$ cat src/rtl/uart_cmd_responder.sv
// uart_cmd_responder: parses framed register read/write commands from a UART byte
// stream, executes them on a 16x8 register file and returns an acknowledge frame.
module uart_cmd_responder #(
   parameter int TIMEOUT_CYCLES = 100000
) (
   input  logic       clk,
   input  logic       rst,
   input  logic [7:0] rx_data,
   input  logic       rx_valid,
   input  logic       rx_err,
   input  logic       tx_busy,
   output logic [7:0] tx_data,
   output logic       tx_req,
   output logic [7:0] ctrl_out,
   input  logic [7:0] status_in,
   output logic       busy,
   output logic       frame_drop
);
   localparam int CW = $clog2(TIMEOUT_CYCLES + 1);
   typedef enum logic [3:0] {IDLE, CMD, ADDR, DATA, CSUM, EXEC, TX_HDR, TX_STAT, TX_DATA} state_t;
   typedef enum logic [1:0] {ISSUE, GUARD, WAIT} phase_t;
   state_t        state_q, state_d;
   phase_t        phase_q, phase_d;
   logic [7:0]    cmd_q, cmd_d, addr_q, addr_d, data_q, data_d;
   logic [7:0]    status_q, status_d, rdata_q, rdata_d;
   logic          err_q, err_d;
   logic [CW-1:0] cnt_q, cnt_d;
   logic [7:0]    regs_q [16];
   logic [7:0]    regs_d [16];
   logic          collect, in_tx, rd_ok, err_all;
   logic [7:0]    csum_exp;
   assign collect    = state_q inside {CMD, ADDR, DATA, CSUM};
   assign in_tx      = state_q inside {TX_HDR, TX_STAT, TX_DATA};
   assign rd_ok      = status_q == 8'h00 && cmd_q == 8'h02;
   assign err_all    = err_q | rx_err;
   assign csum_exp   = cmd_q ^ addr_q ^ (cmd_q == 8'h01 ? data_q : 8'h00);
   assign busy       = state_q != IDLE;
   assign ctrl_out   = regs_q[0];
   assign tx_req     = in_tx && phase_q == ISSUE && !tx_busy;
   assign tx_data    = state_q == TX_HDR ? 8'h5A : state_q == TX_STAT ? status_q :
                       state_q == TX_DATA ? rdata_q : 8'h00;
   // A byte arriving in the expiry cycle wins because expiry requires !rx_valid
   assign frame_drop = collect && !rx_valid && cnt_q == CW'(TIMEOUT_CYCLES - 1);
   always_comb begin
      state_d  = state_q;
      phase_d  = phase_q;
      cmd_d    = cmd_q;
      addr_d   = addr_q;
      data_d   = data_q;
      status_d = status_q;
      rdata_d  = rdata_q;
      regs_d   = regs_q;
      err_d    = err_q | (collect & rx_valid & rx_err);
      cnt_d    = collect ? (rx_valid ? '0 : cnt_q + CW'(1)) : '0;
      case (state_q)
         IDLE: if (rx_valid && rx_data == 8'hA5) begin
            state_d = CMD;
            err_d   = rx_err;
         end
         CMD: if (rx_valid) begin
            cmd_d   = rx_data;
            state_d = ADDR;
         end
         ADDR: if (rx_valid) begin
            addr_d  = rx_data;
            state_d = cmd_q == 8'h01 ? DATA : CSUM;
         end
         DATA: if (rx_valid) begin
            data_d  = rx_data;
            state_d = CSUM;
         end
         CSUM: if (rx_valid) begin
            status_d = err_all ? 8'h03 : rx_data != csum_exp ? 8'h01 :
                       !(cmd_q inside {8'h01, 8'h02}) ? 8'h02 :
                       (cmd_q == 8'h01 && addr_q[3:0] == 4'hF) ? 8'h04 : 8'h00;
            state_d  = EXEC;
         end
         EXEC: begin
            if (status_q == 8'h00 && cmd_q == 8'h01) regs_d[addr_q[3:0]] = data_q;
            rdata_d = addr_q[3:0] == 4'hF ? status_in : regs_q[addr_q[3:0]];
            phase_d = ISSUE;
            state_d = TX_HDR;
         end
         default: begin
            phase_d = phase_q == ISSUE ? (tx_busy ? ISSUE : GUARD) :
                      phase_q == GUARD ? WAIT : (tx_busy ? WAIT : ISSUE);
            if (phase_q == WAIT && !tx_busy)
               state_d = state_q == TX_HDR ? TX_STAT : (state_q == TX_STAT && rd_ok) ? TX_DATA : IDLE;
         end
      endcase
      if (frame_drop) state_d = IDLE;
   end
   always_ff @(posedge clk) begin
      if (rst) begin
         state_q  <= IDLE;
         phase_q  <= ISSUE;
         cmd_q    <= '0;
         addr_q   <= '0;
         data_q   <= '0;
         status_q <= '0;
         rdata_q  <= '0;
         err_q    <= 1'b0;
         cnt_q    <= '0;
         regs_q   <= '{default: '0};
      end else begin
         state_q  <= state_d;
         phase_q  <= phase_d;
         cmd_q    <= cmd_d;
         addr_q   <= addr_d;
         data_q   <= data_d;
         status_q <= status_d;
         rdata_q  <= rdata_d;
         err_q    <= err_d;
         cnt_q    <= cnt_d;
         regs_q   <= regs_d;
      end
   end
endmodule

$ cat config.mk
export PLATFORM = asap7
export DESIGN_NAME = uart_cmd_responder
export DESIGN_NICKNAME = d
export VERILOG_FILES = /design/src/rtl/uart_cmd_responder.sv
export SDC_FILE = /design/constraint.sdc
export NUM_CORES = 1
export LEC_CHECK = 0
export CAP_MARGIN = 10
export CELL_PAD_IN_SITES_DETAIL_PLACEMENT = 1
export CELL_PAD_IN_SITES_GLOBAL_PLACEMENT = 1
export CORE_ASPECT_RATIO = 0.75
export CORE_MARGIN = 1
export CORE_UTILIZATION = 46
export CORNER = TC
export CTS_CLUSTER_SIZE = 40
export DETAILED_ROUTE_END_ITERATION = 12
export DONT_BUFFER_PORTS = 1
export PLACE_DENSITY = 0.78
export SLEW_MARGIN = 10
export SYNTH_ARGS = -nofsm -noshare
export SYNTH_HDL_FRONTEND = slang
export SYNTH_SLANG_ARGS = --single-unit
$ cat constraint.sdc
# times in ps, capacitances in fF
create_clock -name clk -period 340 [get_ports clk]
set_input_delay 17 -clock clk [delete_from_list [all_inputs] [get_ports clk]]
set_output_delay 17 -clock clk [all_outputs]
set_load 5 [all_outputs]
$ cat asap7_excerpts/config.mk
# Some lines of asap7/config.mk
# The design's config.mk overrides what is set with ?=.
export DONT_USE_CELLS          = *x1p*_ASAP7* *xp*_ASAP7*
export DONT_USE_CELLS          += SDF* ICG*
export IO_PLACER_H             ?= M4
export IO_PLACER_V             ?= M5
export MIN_ROUTING_LAYER       ?= M2
export MIN_CLK_ROUTING_LAYER   ?= M4
export MAX_ROUTING_LAYER       ?= M7
$ cat asap7_excerpts/tech.lef
# Some lines of asap7/lef/asap7_tech_1x_201209.lef
LAYER M2
  TYPE ROUTING ;
  DIRECTION HORIZONTAL ;
  WIDTH 0.018 ;
  PITCH 0.045 0.036 ;
END M2
LAYER M3
  TYPE ROUTING ;
  DIRECTION VERTICAL ;
  PITCH 0.036 ;
  WIDTH 0.018 ;
END M3
LAYER M4
  TYPE ROUTING ;
  DIRECTION HORIZONTAL ;
  PITCH 0.048 ;
  WIDTH 0.024 ;
END M4
LAYER M5
  TYPE ROUTING ;
  DIRECTION VERTICAL ;
  PITCH 0.048 ;
  WIDTH 0.024 ;
END M5
LAYER M6
  TYPE ROUTING ;
  DIRECTION HORIZONTAL ;
  PITCH 0.064 ;
  WIDTH 0.032 ;
END M6
LAYER M7
  TYPE ROUTING ;
  DIRECTION VERTICAL ;
  PITCH 0.064 ;
  WIDTH 0.032 ;
  TYPE ROUTING ;
  DIRECTION VERTICAL ;
END M7
# Some lines of asap7/lef/asap7sc7p5t_28_R_1x_220121a.lef
SITE asap7sc7p5t
  CLASS CORE ;
  SIZE 0.054 BY 0.270 ;
END asap7sc7p5t
$ cat asap7_excerpts/setRC.tcl
# Some lines of asap7/setRC.tcl
# Resistance in kohm and capacitance in fF, per um of wire. Final timing uses extracted values instead.
set_layer_rc -layer M2 -resistance 4.62311E-02 -capacitance 1.84542E-01
set_layer_rc -layer M3 -resistance 3.63251E-02 -capacitance 1.53955E-01
set_layer_rc -layer M4 -resistance 2.03083E-02 -capacitance 1.89434E-01
set_layer_rc -layer M5 -resistance 1.93005E-02 -capacitance 1.71593E-01
set_layer_rc -layer M6 -resistance 1.18619E-02 -capacitance 1.76146E-01
set_layer_rc -layer M7 -resistance 1.25311E-02 -capacitance 1.47030E-01
set_wire_rc -signal -resistance 3.23151E-02 -capacitance 1.73323E-01
set_wire_rc -clock -resistance 5.13971E-02 -capacitance 1.44549E-01
$ cat asap7_excerpts/cells.lib
/* Excerpt of the cell library that the flow read, with its values unchanged. Cells: for some kinds
   of gate, the type with the most instances after synthesis of the first run. It also covers part
   of the worst setup path after synthesis of the first run. Delay tables are given for some arcs of
   that path, cut to the rows and columns near its slews and loads. All files have the units and
   conditions of the first. Other cells, attributes and tables are omitted. */
/* asap7/lib/NLDM/asap7sc7p5t_INVBUF_RVT_TT_nldm_220122.lib.gz */
library (asap7sc7p5t_INVBUF_RVT_TT_nldm_211120) {
  delay_model : table_lookup;
  capacitive_load_unit (1,ff);
  leakage_power_unit : "1pW";
  time_unit : "1ps";
  voltage_unit : "1V";
  input_threshold_pct_fall : 50;
  input_threshold_pct_rise : 50;
  nom_temperature : 25;
  nom_voltage : 0.7;
  output_threshold_pct_fall : 50;
  output_threshold_pct_rise : 50;
  slew_lower_threshold_pct_fall : 10;
  slew_lower_threshold_pct_rise : 10;
  slew_upper_threshold_pct_fall : 90;
  slew_upper_threshold_pct_rise : 90;
  operating_conditions (PVT_0P7V_25C) {
    process : 1;
    temperature : 25;
    voltage : 0.7;
  }
  cell (BUFx2_ASAP7_75t_R) {
    area : 0.0729;
    leakage_power () {
      value : 136.426;
    }
    pin (Y) {
      direction : output;
      function : "A";
    }
    pin (A) {
      direction : input;
      capacitance : 0.534279;
      rise_capacitance : 0.534279;
      fall_capacitance : 0.53423;
    }
  }
  cell (INVx1_ASAP7_75t_R) {
    area : 0.04374;
    leakage_power () {
      value : 51.1588;
    }
    pin (Y) {
      direction : output;
      function : "!A";
    }
    pin (A) {
      direction : input;
      capacitance : 0.619928;
      rise_capacitance : 0.619928;
      fall_capacitance : 0.619647;
    }
  }
}
/* asap7/lib/NLDM/asap7sc7p5t_OA_RVT_TT_nldm_211120.lib.gz */
library (asap7sc7p5t_OA_RVT_TT_nldm_211120) {
  lu_table_template (delay_template_7x7_x1) {
    variable_1 : input_net_transition;
    variable_2 : total_output_net_capacitance;
  }
  cell (OA211x2_ASAP7_75t_R) {
    area : 0.11664;
    leakage_power () {
      value : 158.446;
    }
    pin (Y) {
      direction : output;
      function : "(A1 * B * C) + (A2 * B * C)";
    }
    pin (A1) {
      direction : input;
      capacitance : 0.488092;
      rise_capacitance : 0.483123;
      fall_capacitance : 0.488092;
    }
    pin (A2) {
      direction : input;
      capacitance : 0.516908;
      rise_capacitance : 0.516651;
      fall_capacitance : 0.516908;
    }
    pin (B) {
      direction : input;
      capacitance : 0.393812;
      rise_capacitance : 0.393812;
      fall_capacitance : 0.387549;
    }
    pin (C) {
      direction : input;
      capacitance : 0.404454;
      rise_capacitance : 0.404454;
      fall_capacitance : 0.395856;
    }
  }
  cell (OAI21x1_ASAP7_75t_R) {
    area : 0.11664;
    pin (Y) {
      direction : output;
      function : "(!A1 * !A2) + (!B)";
      timing () {
        related_pin : "A2";
        timing_sense : negative_unate;
        timing_type : combinational;
        cell_rise (delay_template_7x7_x1) {
          index_1 ("5, 10, 20");
          index_2 ("0.72, 1.44");
          values ( \
            "10.3322, 13.1683", \
            "11.6909, 14.5349", \
            "14.1583, 17.2087" \
          );
        }
      }
    }
    pin (A1) {
      direction : input;
      capacitance : 1.1124;
      rise_capacitance : 1.1124;
      fall_capacitance : 1.09705;
    }
    pin (A2) {
      direction : input;
      capacitance : 0.952497;
      rise_capacitance : 0.952497;
      fall_capacitance : 0.952422;
    }
    pin (B) {
      direction : input;
      capacitance : 1.25069;
      rise_capacitance : 1.24855;
      fall_capacitance : 1.25069;
    }
  }
}
/* asap7/lib/NLDM/asap7sc7p5t_SEQ_RVT_TT_nldm_220123.lib */
library (asap7sc7p5t_SEQ_RVT_TT_nldm_220123) {
  lu_table_template (delay_template_7x7) {
    variable_1 : input_net_transition;
    variable_2 : total_output_net_capacitance;
  }
  cell (DFFHQNx1_ASAP7_75t_R) {
    area : 0.2916;
    leakage_power () {
      value : 229.737;
    }
    pin (QN) {
      direction : output;
      function : "IQN";
      timing () {
        related_pin : "CLK";
        timing_sense : non_unate;
        timing_type : rising_edge;
        cell_fall (delay_template_7x7) {
          index_1 ("5, 10");
          index_2 ("1.44, 2.88, 5.76, 11.52");
          values ( \
            "50.6291, 58.9449, 71.3712, 92.0028", \
            "52.3665, 60.6831, 73.1098, 93.7363" \
          );
        }
      }
    }
    pin (CLK) {
      direction : input;
      capacitance : 0.474736;
      rise_capacitance : 0.474467;
      fall_capacitance : 0.474736;
    }
    pin (D) {
      direction : input;
      capacitance : 0.558822;
      rise_capacitance : 0.558822;
      fall_capacitance : 0.555706;
    }
    ff (IQN,IQNN) {
      clocked_on : "CLK";
      next_state : "!D";
    }
  }
}
/* asap7/lib/NLDM/asap7sc7p5t_SIMPLE_RVT_TT_nldm_211120.lib.gz */
library (asap7sc7p5t_SIMPLE_RVT_TT_nldm_211120) {
  lu_table_template (delay_template_7x7_x1) {
    variable_1 : input_net_transition;
    variable_2 : total_output_net_capacitance;
  }
  cell (AND3x2_ASAP7_75t_R) {
    area : 0.10206;
    pin (Y) {
      direction : output;
      function : "(A * B * C)";
      timing () {
        related_pin : "C";
        timing_sense : positive_unate;
        timing_type : combinational;
        cell_rise (delay_template_7x7_x1) {
          index_1 ("5, 10, 20");
          index_2 ("1.44, 2.88");
          values ( \
            "28.4728, 32.6831", \
            "29.4697, 33.7003", \
            "31.2282, 35.4503" \
          );
        }
      }
    }
    pin (A) {
      direction : input;
      capacitance : 0.590458;
      rise_capacitance : 0.589166;
      fall_capacitance : 0.590458;
    }
    pin (B) {
      direction : input;
      capacitance : 0.550805;
      rise_capacitance : 0.550805;
      fall_capacitance : 0.539369;
    }
    pin (C) {
      direction : input;
      capacitance : 0.584114;
      rise_capacitance : 0.584114;
      fall_capacitance : 0.571866;
    }
  }
  cell (NAND2x1_ASAP7_75t_R) {
    area : 0.08748;
    leakage_power () {
      value : 91.2355;
    }
    pin (Y) {
      direction : output;
      function : "(!A) + (!B)";
    }
    pin (A) {
      direction : input;
      capacitance : 0.990183;
      rise_capacitance : 0.990183;
      fall_capacitance : 0.953971;
    }
    pin (B) {
      direction : input;
      capacitance : 0.990331;
      rise_capacitance : 0.988843;
      fall_capacitance : 0.990331;
    }
  }
  cell (OR5x1_ASAP7_75t_R) {
    area : 0.11664;
    pin (Y) {
      direction : output;
      function : "(A) + (B) + (C) + (D) + (E)";
      timing () {
        related_pin : "A";
        timing_sense : positive_unate;
        timing_type : combinational;
        cell_fall (delay_template_7x7_x1) {
          index_1 ("40, 80, 160");
          index_2 ("2.88, 5.76");
          values ( \
            "56.6735, 68.7139", \
            "66.1094, 78.1715", \
            "79.4528, 91.5553" \
          );
        }
      }
      timing () {
        related_pin : "E";
        timing_sense : positive_unate;
        timing_type : combinational;
        cell_fall (delay_template_7x7_x1) {
          index_1 ("10, 20, 40, 80");
          index_2 ("1.44, 2.88, 5.76");
          values ( \
            "51.051, 58.3369, 70.1981", \
            "52.9409, 60.2208, 72.0801", \
            "56.1852, 63.4548, 75.3126", \
            "61.1164, 68.4875, 80.4544" \
          );
        }
      }
    }
    pin (A) {
      direction : input;
      capacitance : 0.516661;
      rise_capacitance : 0.516661;
      fall_capacitance : 0.515297;
    }
    pin (B) {
      direction : input;
      capacitance : 0.469667;
      rise_capacitance : 0.458156;
      fall_capacitance : 0.469667;
    }
    pin (C) {
      direction : input;
      capacitance : 0.468006;
      rise_capacitance : 0.456165;
      fall_capacitance : 0.468006;
    }
    pin (D) {
      direction : input;
      capacitance : 0.468636;
      rise_capacitance : 0.457041;
      fall_capacitance : 0.468636;
    }
    pin (E) {
      direction : input;
      capacitance : 0.505944;
      rise_capacitance : 0.493509;
      fall_capacitance : 0.505944;
    }
  }
}
# ---- Use of the excerpt's cells after synthesis of the first run
# cell count total_area_um2
set synth_cell_usage {}
lappend synth_cell_usage {NAND2x1 224 19.596}
lappend synth_cell_usage {OA211x2 217 25.311}
lappend synth_cell_usage {DFFHQNx1 185 53.946}
lappend synth_cell_usage {INVx1 111 4.855}
lappend synth_cell_usage {BUFx2 110 8.019}
lappend synth_cell_usage {OAI21x1 3 0.350}
lappend synth_cell_usage {OR5x1 3 0.350}
lappend synth_cell_usage {AND3x2 1 0.102}
lappend synth_cell_usage {{other types (23)} 265 27.367}
lappend synth_cell_usage {{all cells} 1119 139.895}

# ---- Worst setup path after synthesis of the first run, arc by arc
# No wires, ideal clock.
dict set report synth_path_start {
  path_type {reg-to-reg}
  launch_clock_arrival_ps 0.0
}
# cell pins edges in_slew_ps output_load_fF cell_delay_ps
set synth_arcs {}
lappend synth_arcs {DFFHQNx1 {CLK to QN} {rise to fall} 0.0 3.71 60.8}
lappend synth_arcs {OR5x1 {A to Y} {fall to fall} 40.2 4.12 61.9}
lappend synth_arcs {OR5x1 {E to Y} {fall to fall} 39.6 2.60 62.0}
lappend synth_arcs {OR3x1 {C to Y} {fall to fall} 29.7 3.17 43.6}
lappend synth_arcs {OR4x1 {D to Y} {fall to fall} 28.2 2.05 47.8}
lappend synth_arcs {OR2x2 {B to Y} {fall to fall} 23.4 3.56 33.1}
lappend synth_arcs {OAI21x1 {A2 to Y} {fall to rise} 18.5 0.58 13.2}
lappend synth_arcs {AND3x2 {C to Y} {rise to rise} 18.6 0.56 28.4}
dict set report synth_capture {
  arrival_ps 350.8
  required_time_ps 319.9
  setup_slack_ps -31.0
}

==> results of run 1 <==
## state kept, by name (all words and copies together), names as in the netlist
name	count
cmd_q	8
ctrl_out	8
addr_q	8
status_q	3
data_q	8
err_q	1
state_q	4
cnt_q	17
rdata_q	8
phase_q	2
regs_q	118
## power by group
part / switching, uW / leakage (uW) / internal (uW)
combinational: 319 / 0.120 / 270
clock: 250 / 0.00976 / 387
sequential: 17.2 / 0.0406 / 688
total: 586 / 0.170 / 1350
## layer usage
metal / vias to the layer above / track usage [%] / part of all wire (%)
M1: 3964 / - / -
M6: 0 / 0 / 0
M2: 5961 / 28.03 / 39
M5: 0 / 1.747 / 1.3
M4: 51 / 3.736 / 13
M3: 693 / 20.53 / 47
M7: - / 0 / 0
## repair_timing
item | 4_1_cts | 5_1_grt
endpoints found under the hold margin | 50 | 2
gates resized for setup | 14 | 9
setup endpoints to repair | 14 | 40
pin swaps | 1 | 10
hold buffers | 78 | 1
setup buffers | 7 | 4
gates cloned | 1 | 2
## layout make-up
class / instances / area (um2) / area share (%)
clock buffer: 29 / 6.255 / 3.991
inverter: 111 / 4.884 / 3.117
multi-input combinational: 709 / 73.26 / 46.75
sequential: 185 / 53.98 / 34.44
tap: 110 / 3.208 / 2.047
timing repair buffer: 159 / 14.86 / 9.480
clock inverter: 3 / 0.2770 / 0.1768
## cell families (layout without fill, tap and decap cells)
family          after synthesis  count (layout)  synth area share, %
buf+inv                     225             302                9.453
xor+xnor                     28              28                3.220
simple gates                376             376                23.90
flops                       185             185                38.56
compound gates              305             305                24.87
## through the flow
stage	TNS, ps	utilization, %
4_1_cts	0	52.27
3_5_place_dp	-11.40	47.65
6_report	-5.420	52.54
5_1_grt	-32.52	52.54
3_3_place_gp	-6.728	47.65
2_1_floorplan	-65.78	-
## cells in the final DEF, fill, tap and decap left out, types with 26 or more instances in the layout
| master | count |
|---|---|
| AND3x1 | 29 |
| BUFx6f | 26 |
| NAND2x1 | 224 |
| OR3x1 | 41 |
| DFFHQNx1 | 184 |
| BUFx2 | 79 |
| BUFx3 | 49 |
| AO21x1 | 39 |
| OA211x2 | 217 |
| INVx1 | 110 |
## critical path, cell delays in order, from the launching register on
cell,delay [ps]
DFFHQNx3,67
BUFx6f,27
BUFx12f,21
NAND2x1,10
OA211x2,35
OR3x1,36
AO32x1,41
OR3x1,32
OA211x2,36
OA21x2,24
## path summary, 6_finish.rpt
path                     end
hold / removal    rdata_q[4]
hold reg to reg    cnt_q[10]
setup reg to reg  rdata_q[7]
setup / recovery  rdata_q[7]
==> metrics, run 1 <==
run status finished, violations left; violated checks setup timing; fin nets roughly 1200; clock transition at the registers of the reported paths 18 ps; Crit. Startpoint addr_q[1]; Die Y roughly 17 um; DR WL M3 roughly 1600 um; P per Cell Area 12330 nW/um2; Worst EP arrival 424 ps; fin crit period 342.8 ps; H-tree depth 4; DR pass1 iterations 4; Distinct cells, synth 31; worst min-delay path class in -> reg; # fillers 1987; vias after detailed routing 10670; asr flop ratio synth 0%; skew final 6.183 ps; area share of the leading cell type in the synthesized netlist about two fifths; leakage 0.1701 uW; hold_sp status_in[4]; Worst Tran Pin Value 156.9 ps; die area approximately 380 um2; reg2reg start addr_q[1]; Worst VDD drop 4.143 mV; layout cell share with drive strength beyond 1 41.39%; RSZ-0062 raised after global routing true; Avg Vias per Cell approximately 8.2; Mapped Nets 1140; Clock Path Buffers 2; Register-to-Register Path Depth 9; Yosys reg bits 185; Worst-Skew Late Latency 88 ps; final slew viol count 0; first-pass GRT wire length 5261 um; R2R setup slack -3 ps; DRT antenna net count 0; GRT Total Usage between 10% and 20%; final wirelength ~3500 um; Hold Path Depth 5; area grow syn2layout 12.03%; Finished Layout Cells ~1300; Synth warnings 1; ant diodes 0; Post-Place Cells around 1200; Avg WL per Cell 2.691 um; final hold vios 0; total gr overflow 0; CTS buffer count 17; die width around 22 um; WHS 4.181 ps; nature of the critical path endpoint register; Final GP Congestion 0.5724; Crit Path Max Fanout 7; worst setup margin -2.816 ps; sequential share of the synthesized area approximately two fifths; Critical Path Start Type register; Mapped Cells ~1100; Port Buffers 0; period utilisation layout 100.8%; Commonest cells post-synth NAND2x1, OA211x2, DFFHQNx1; wire length on M2 1387 um; Max-Cap Viols 0; vias in the first global route around 9600; post-layout instance area 156.7 um2; syn_area_per_cell 0.1250 um2; row cnt 55; Setup WS pre-CTS -9.013 ps; Starting DRT DRC Count 402; Area contributors post-synth DFFHQNx1, OA211x2, NAND2x1; WS Path Type reg -> reg; dominant synthesized flop cell DFFHQNx1; clk sinks 185; placed instance area ~140 um2; Max Fclk 2917 MHz; IO Count 40; routed wl M4 443 um; HPWL after DPL ~2200 um; largest net degree at the start of global routing 99; final setup vio count 3; core area 298.3 um2; most frequent cell after synthesis NAND2x1; power consumption 1932 uW; Root Driver BUFx4; largest area contributor in the netlist DFFHQNx1; mapped cell area 139.9 um2; Initial Utilization 46.90%; # DRC 0; normalized max-slew margin 50.98%; TritonCTS clock tree done; WP data required 421 ps
No activity file was read; power rests on OpenSTA's default activity.
==> run 2, diff against run 1 <==
--- a/config.mk
+++ b/config.mk
@@ -8,7 +8,7 @@
 export CAP_MARGIN = 10
 export CELL_PAD_IN_SITES_DETAIL_PLACEMENT = 1
 export CELL_PAD_IN_SITES_GLOBAL_PLACEMENT = 1
-export CORE_ASPECT_RATIO = 0.75
+export CORE_ASPECT_RATIO = 0.8
 export CORE_MARGIN = 1
 export CORE_UTILIZATION = 46
 export CORNER = TC
==> run 2 against run 1 <==
Final cell count rose by 1.8%. Setup slack got worse by 4.8 ps. The flow still finishes with violations (setup timing). Critical path type unchanged. Sequential share of layout area fell by 0.21 points. Highest routed layer unchanged. Critical path depth did not move.
==> metrics, run 2 (same netlist as run 1, synthesis figures left out) <==
Biggest register regs_q; WS Path Type reg -> reg; post-layout instance area 157.7 um2 (+0.60%); # DRC 0 (unchanged); TritonCTS clock tree done; Final GP Congestion 0.5614 (-1.9%); clock power share 31.2% (-1.8 points); R2R setup slack -8 ps (-5 ps); # fillers 2025 (+1.9%); Int Pwr 1304 uW (-3.1%); Reg area 53.98 um2 (unchanged); DR pass1 iterations 4 (unchanged); clock transition at the registers of the reported paths 19 ps (about the same); violated checks setup timing; Starting DRT DRC Count 396 (-1.5%); area grow syn2layout 12.70%; Logic pwr share 31.4% (+0.9 points); sw power 583.9 uW (-0.38%); final wirelength 3414 um (-2.8%); IO Count 40 (unchanged); total gr overflow 0 (unchanged); die width 21.50 um (-2.9%); vias in the first global route 9669 (+0.52%); Worst VDD drop 3.736 mV (-9.8%); Worst-Skew Late Latency 87 ps (about the same); Die Y 17.60 um (+2.9%); fin nets 1223 (+1.6%); Worst EP arrival 429 ps (+5 ps); GRT Total Usage 10.83% (-0.19 points); power consumption 1888 uW (-2.2%); switching share of power 30.92% (+0.58 points); skew final 6.415 ps (+0.2319 ps); Setup WS pre-CTS -6.833 ps (+2.180 ps); Clock Path Buffers 2 (unchanged); largest net degree at the start of global routing 136 (+37%); layout cell share with drive strength beyond 1 42.39% (+1.0 points); WP data required 421 ps (about the same); most frequent cells in the layout NAND2x1, OA211x2, DFFHQNx1; Reg-to-Reg End rdata_q[2]; hold_sp rx_err; Largest regs regs_q x118, cnt_q x17; H-tree depth 4 (unchanged); final setup vio count 7 (+4); row cnt 57 (+3.6%); Hold Path Depth 5 (unchanged); final hold vios 0 (unchanged); nature of the critical path endpoint register; Max Fclk 2876 MHz (-1.4%); P per Cell Area 11980 nW/um2 (-2.8%); Flop pwr share 37.4% (+0.9 points); die area 378.3 um2 (about the same); normalized max-slew margin 50.33% (-0.65 points); clk sinks 185 (unchanged); worst min-delay path class in -> reg; RSZ-0062 raised after global routing true; core area 299.2 um2 (+0.29%); placed instance area 142.1 um2 (about the same); Avg WL per Cell 2.569 um (-4.5%); number of flip-flops in the largest register 118 (unchanged); CTS buffer count 17 (unchanged); area of the multi-input gates 73.32 um2 (about the same); Register-to-Register Path Depth 9 (unchanged); HPWL after DPL 2111 um (-4.5%); worst setup margin -7.653 ps (-4.837 ps); Initial Utilization 46.76% (-0.14 points); Port Buffers 0 (unchanged); run status finished, violations left; DRT antenna net count 0 (unchanged); fin crit period 347.7 ps (+4.837 ps); WHS Endpoint status_q[0]; leakage 0.1706 uW (+0.29%); final slew viol count 0 (unchanged); ant diodes 0 (unchanged); first-pass GRT wire length 5151 um (-2.1%); Crit Path Max Fanout 17 (+10); Worst Tran Pin Value 158.9 ps (+2.068 ps); period utilisation layout 102.3% (+1.4 points); WHS 6.308 ps (+2.127 ps); reg2reg start addr_q[1]; Root Driver BUFx4; post-route setup TNS -24.83 ps (-19.41 ps); most common cell after layout, fill and taps aside NAND2x1; Max-Cap Viols 0 (unchanged); Avg Vias per Cell 7.979 (-2.3%); vias after detailed routing 10600 (-0.61%); Critical Path Start Type register
run 2: per-layer routing:
layer	vias to the layer above	global-route usage (%)	wire length [um]
M2	5930	26.77	1369
M7	-	0	0
M4	47	2.738	368
M5	0	1.888	44
M6	0	0	0
M1	4001	-	-
M3	626	21.32	1632
run 2: repair_timing:
action / in CTS / in global routing
setup endpoints to repair: 7 / 74
gates resized for setup: 4 / 16
hold buffers: 93 / 2
endpoints found under the hold margin: 52 / 2
setup buffers: 4 / 14
cloned: 0 / 0
pin swaps: 0 / 9
run 2: worst max-delay path: stages, from the launching register on:
cell and delay (ps):
DFFHQNx3 74, BUFx6f 27, BUFx12f 21, NAND2x1 10
OA211x2 35, OR3x1 34, AO32x1 40, OR3x1 32
OA211x2 36, OA21x2 24
run 2: area by class of cell:
cell class / instances / share of cell area, %
flip-flops and latches: 185 / 34.23
repair buffers: 178 / 10.16
well taps: 114 / 2.108
clock buffers: 26 / 3.440
inverters: 111 / 3.098
clock inverters: 6 / 0.4531
multi-input cells: 709 / 46.50
run 2: stage by stage:
step	util (%)	std cells
after floorplan	-	1119
after global placement	47.49	1184
after detailed placement	47.49	1184
after CTS	52.00	1313
after global routing	52.70	1329
final	52.70	1329
run 2: worst max-delay path by stage:
stage / endpoint / startpoint / cells after the start
after floorplan: cnt_q[16] / cnt_q[0] / 7
after global placement: cnt_q[16] / cnt_q[2] / 7
after detailed placement: cnt_q[16] / cnt_q[2] / 7
after CTS: rdata_q[6] / addr_q[1] / 8
after global routing: rdata_q[7] / addr_q[1] / 9
final: rdata_q[2] / addr_q[1] / 9
run 2: power by group through the flow:
stage / combinational [uW] / sequential [uW] / clock (uW)
floorplan: 441 / 729 / 0
global placement: 509 / 730 / 0
detailed placement: 514 / 730 / 0
CTS: 561 / 707 / 591
global route: 613 / 706 / 609
finish: 592 / 706 / 590
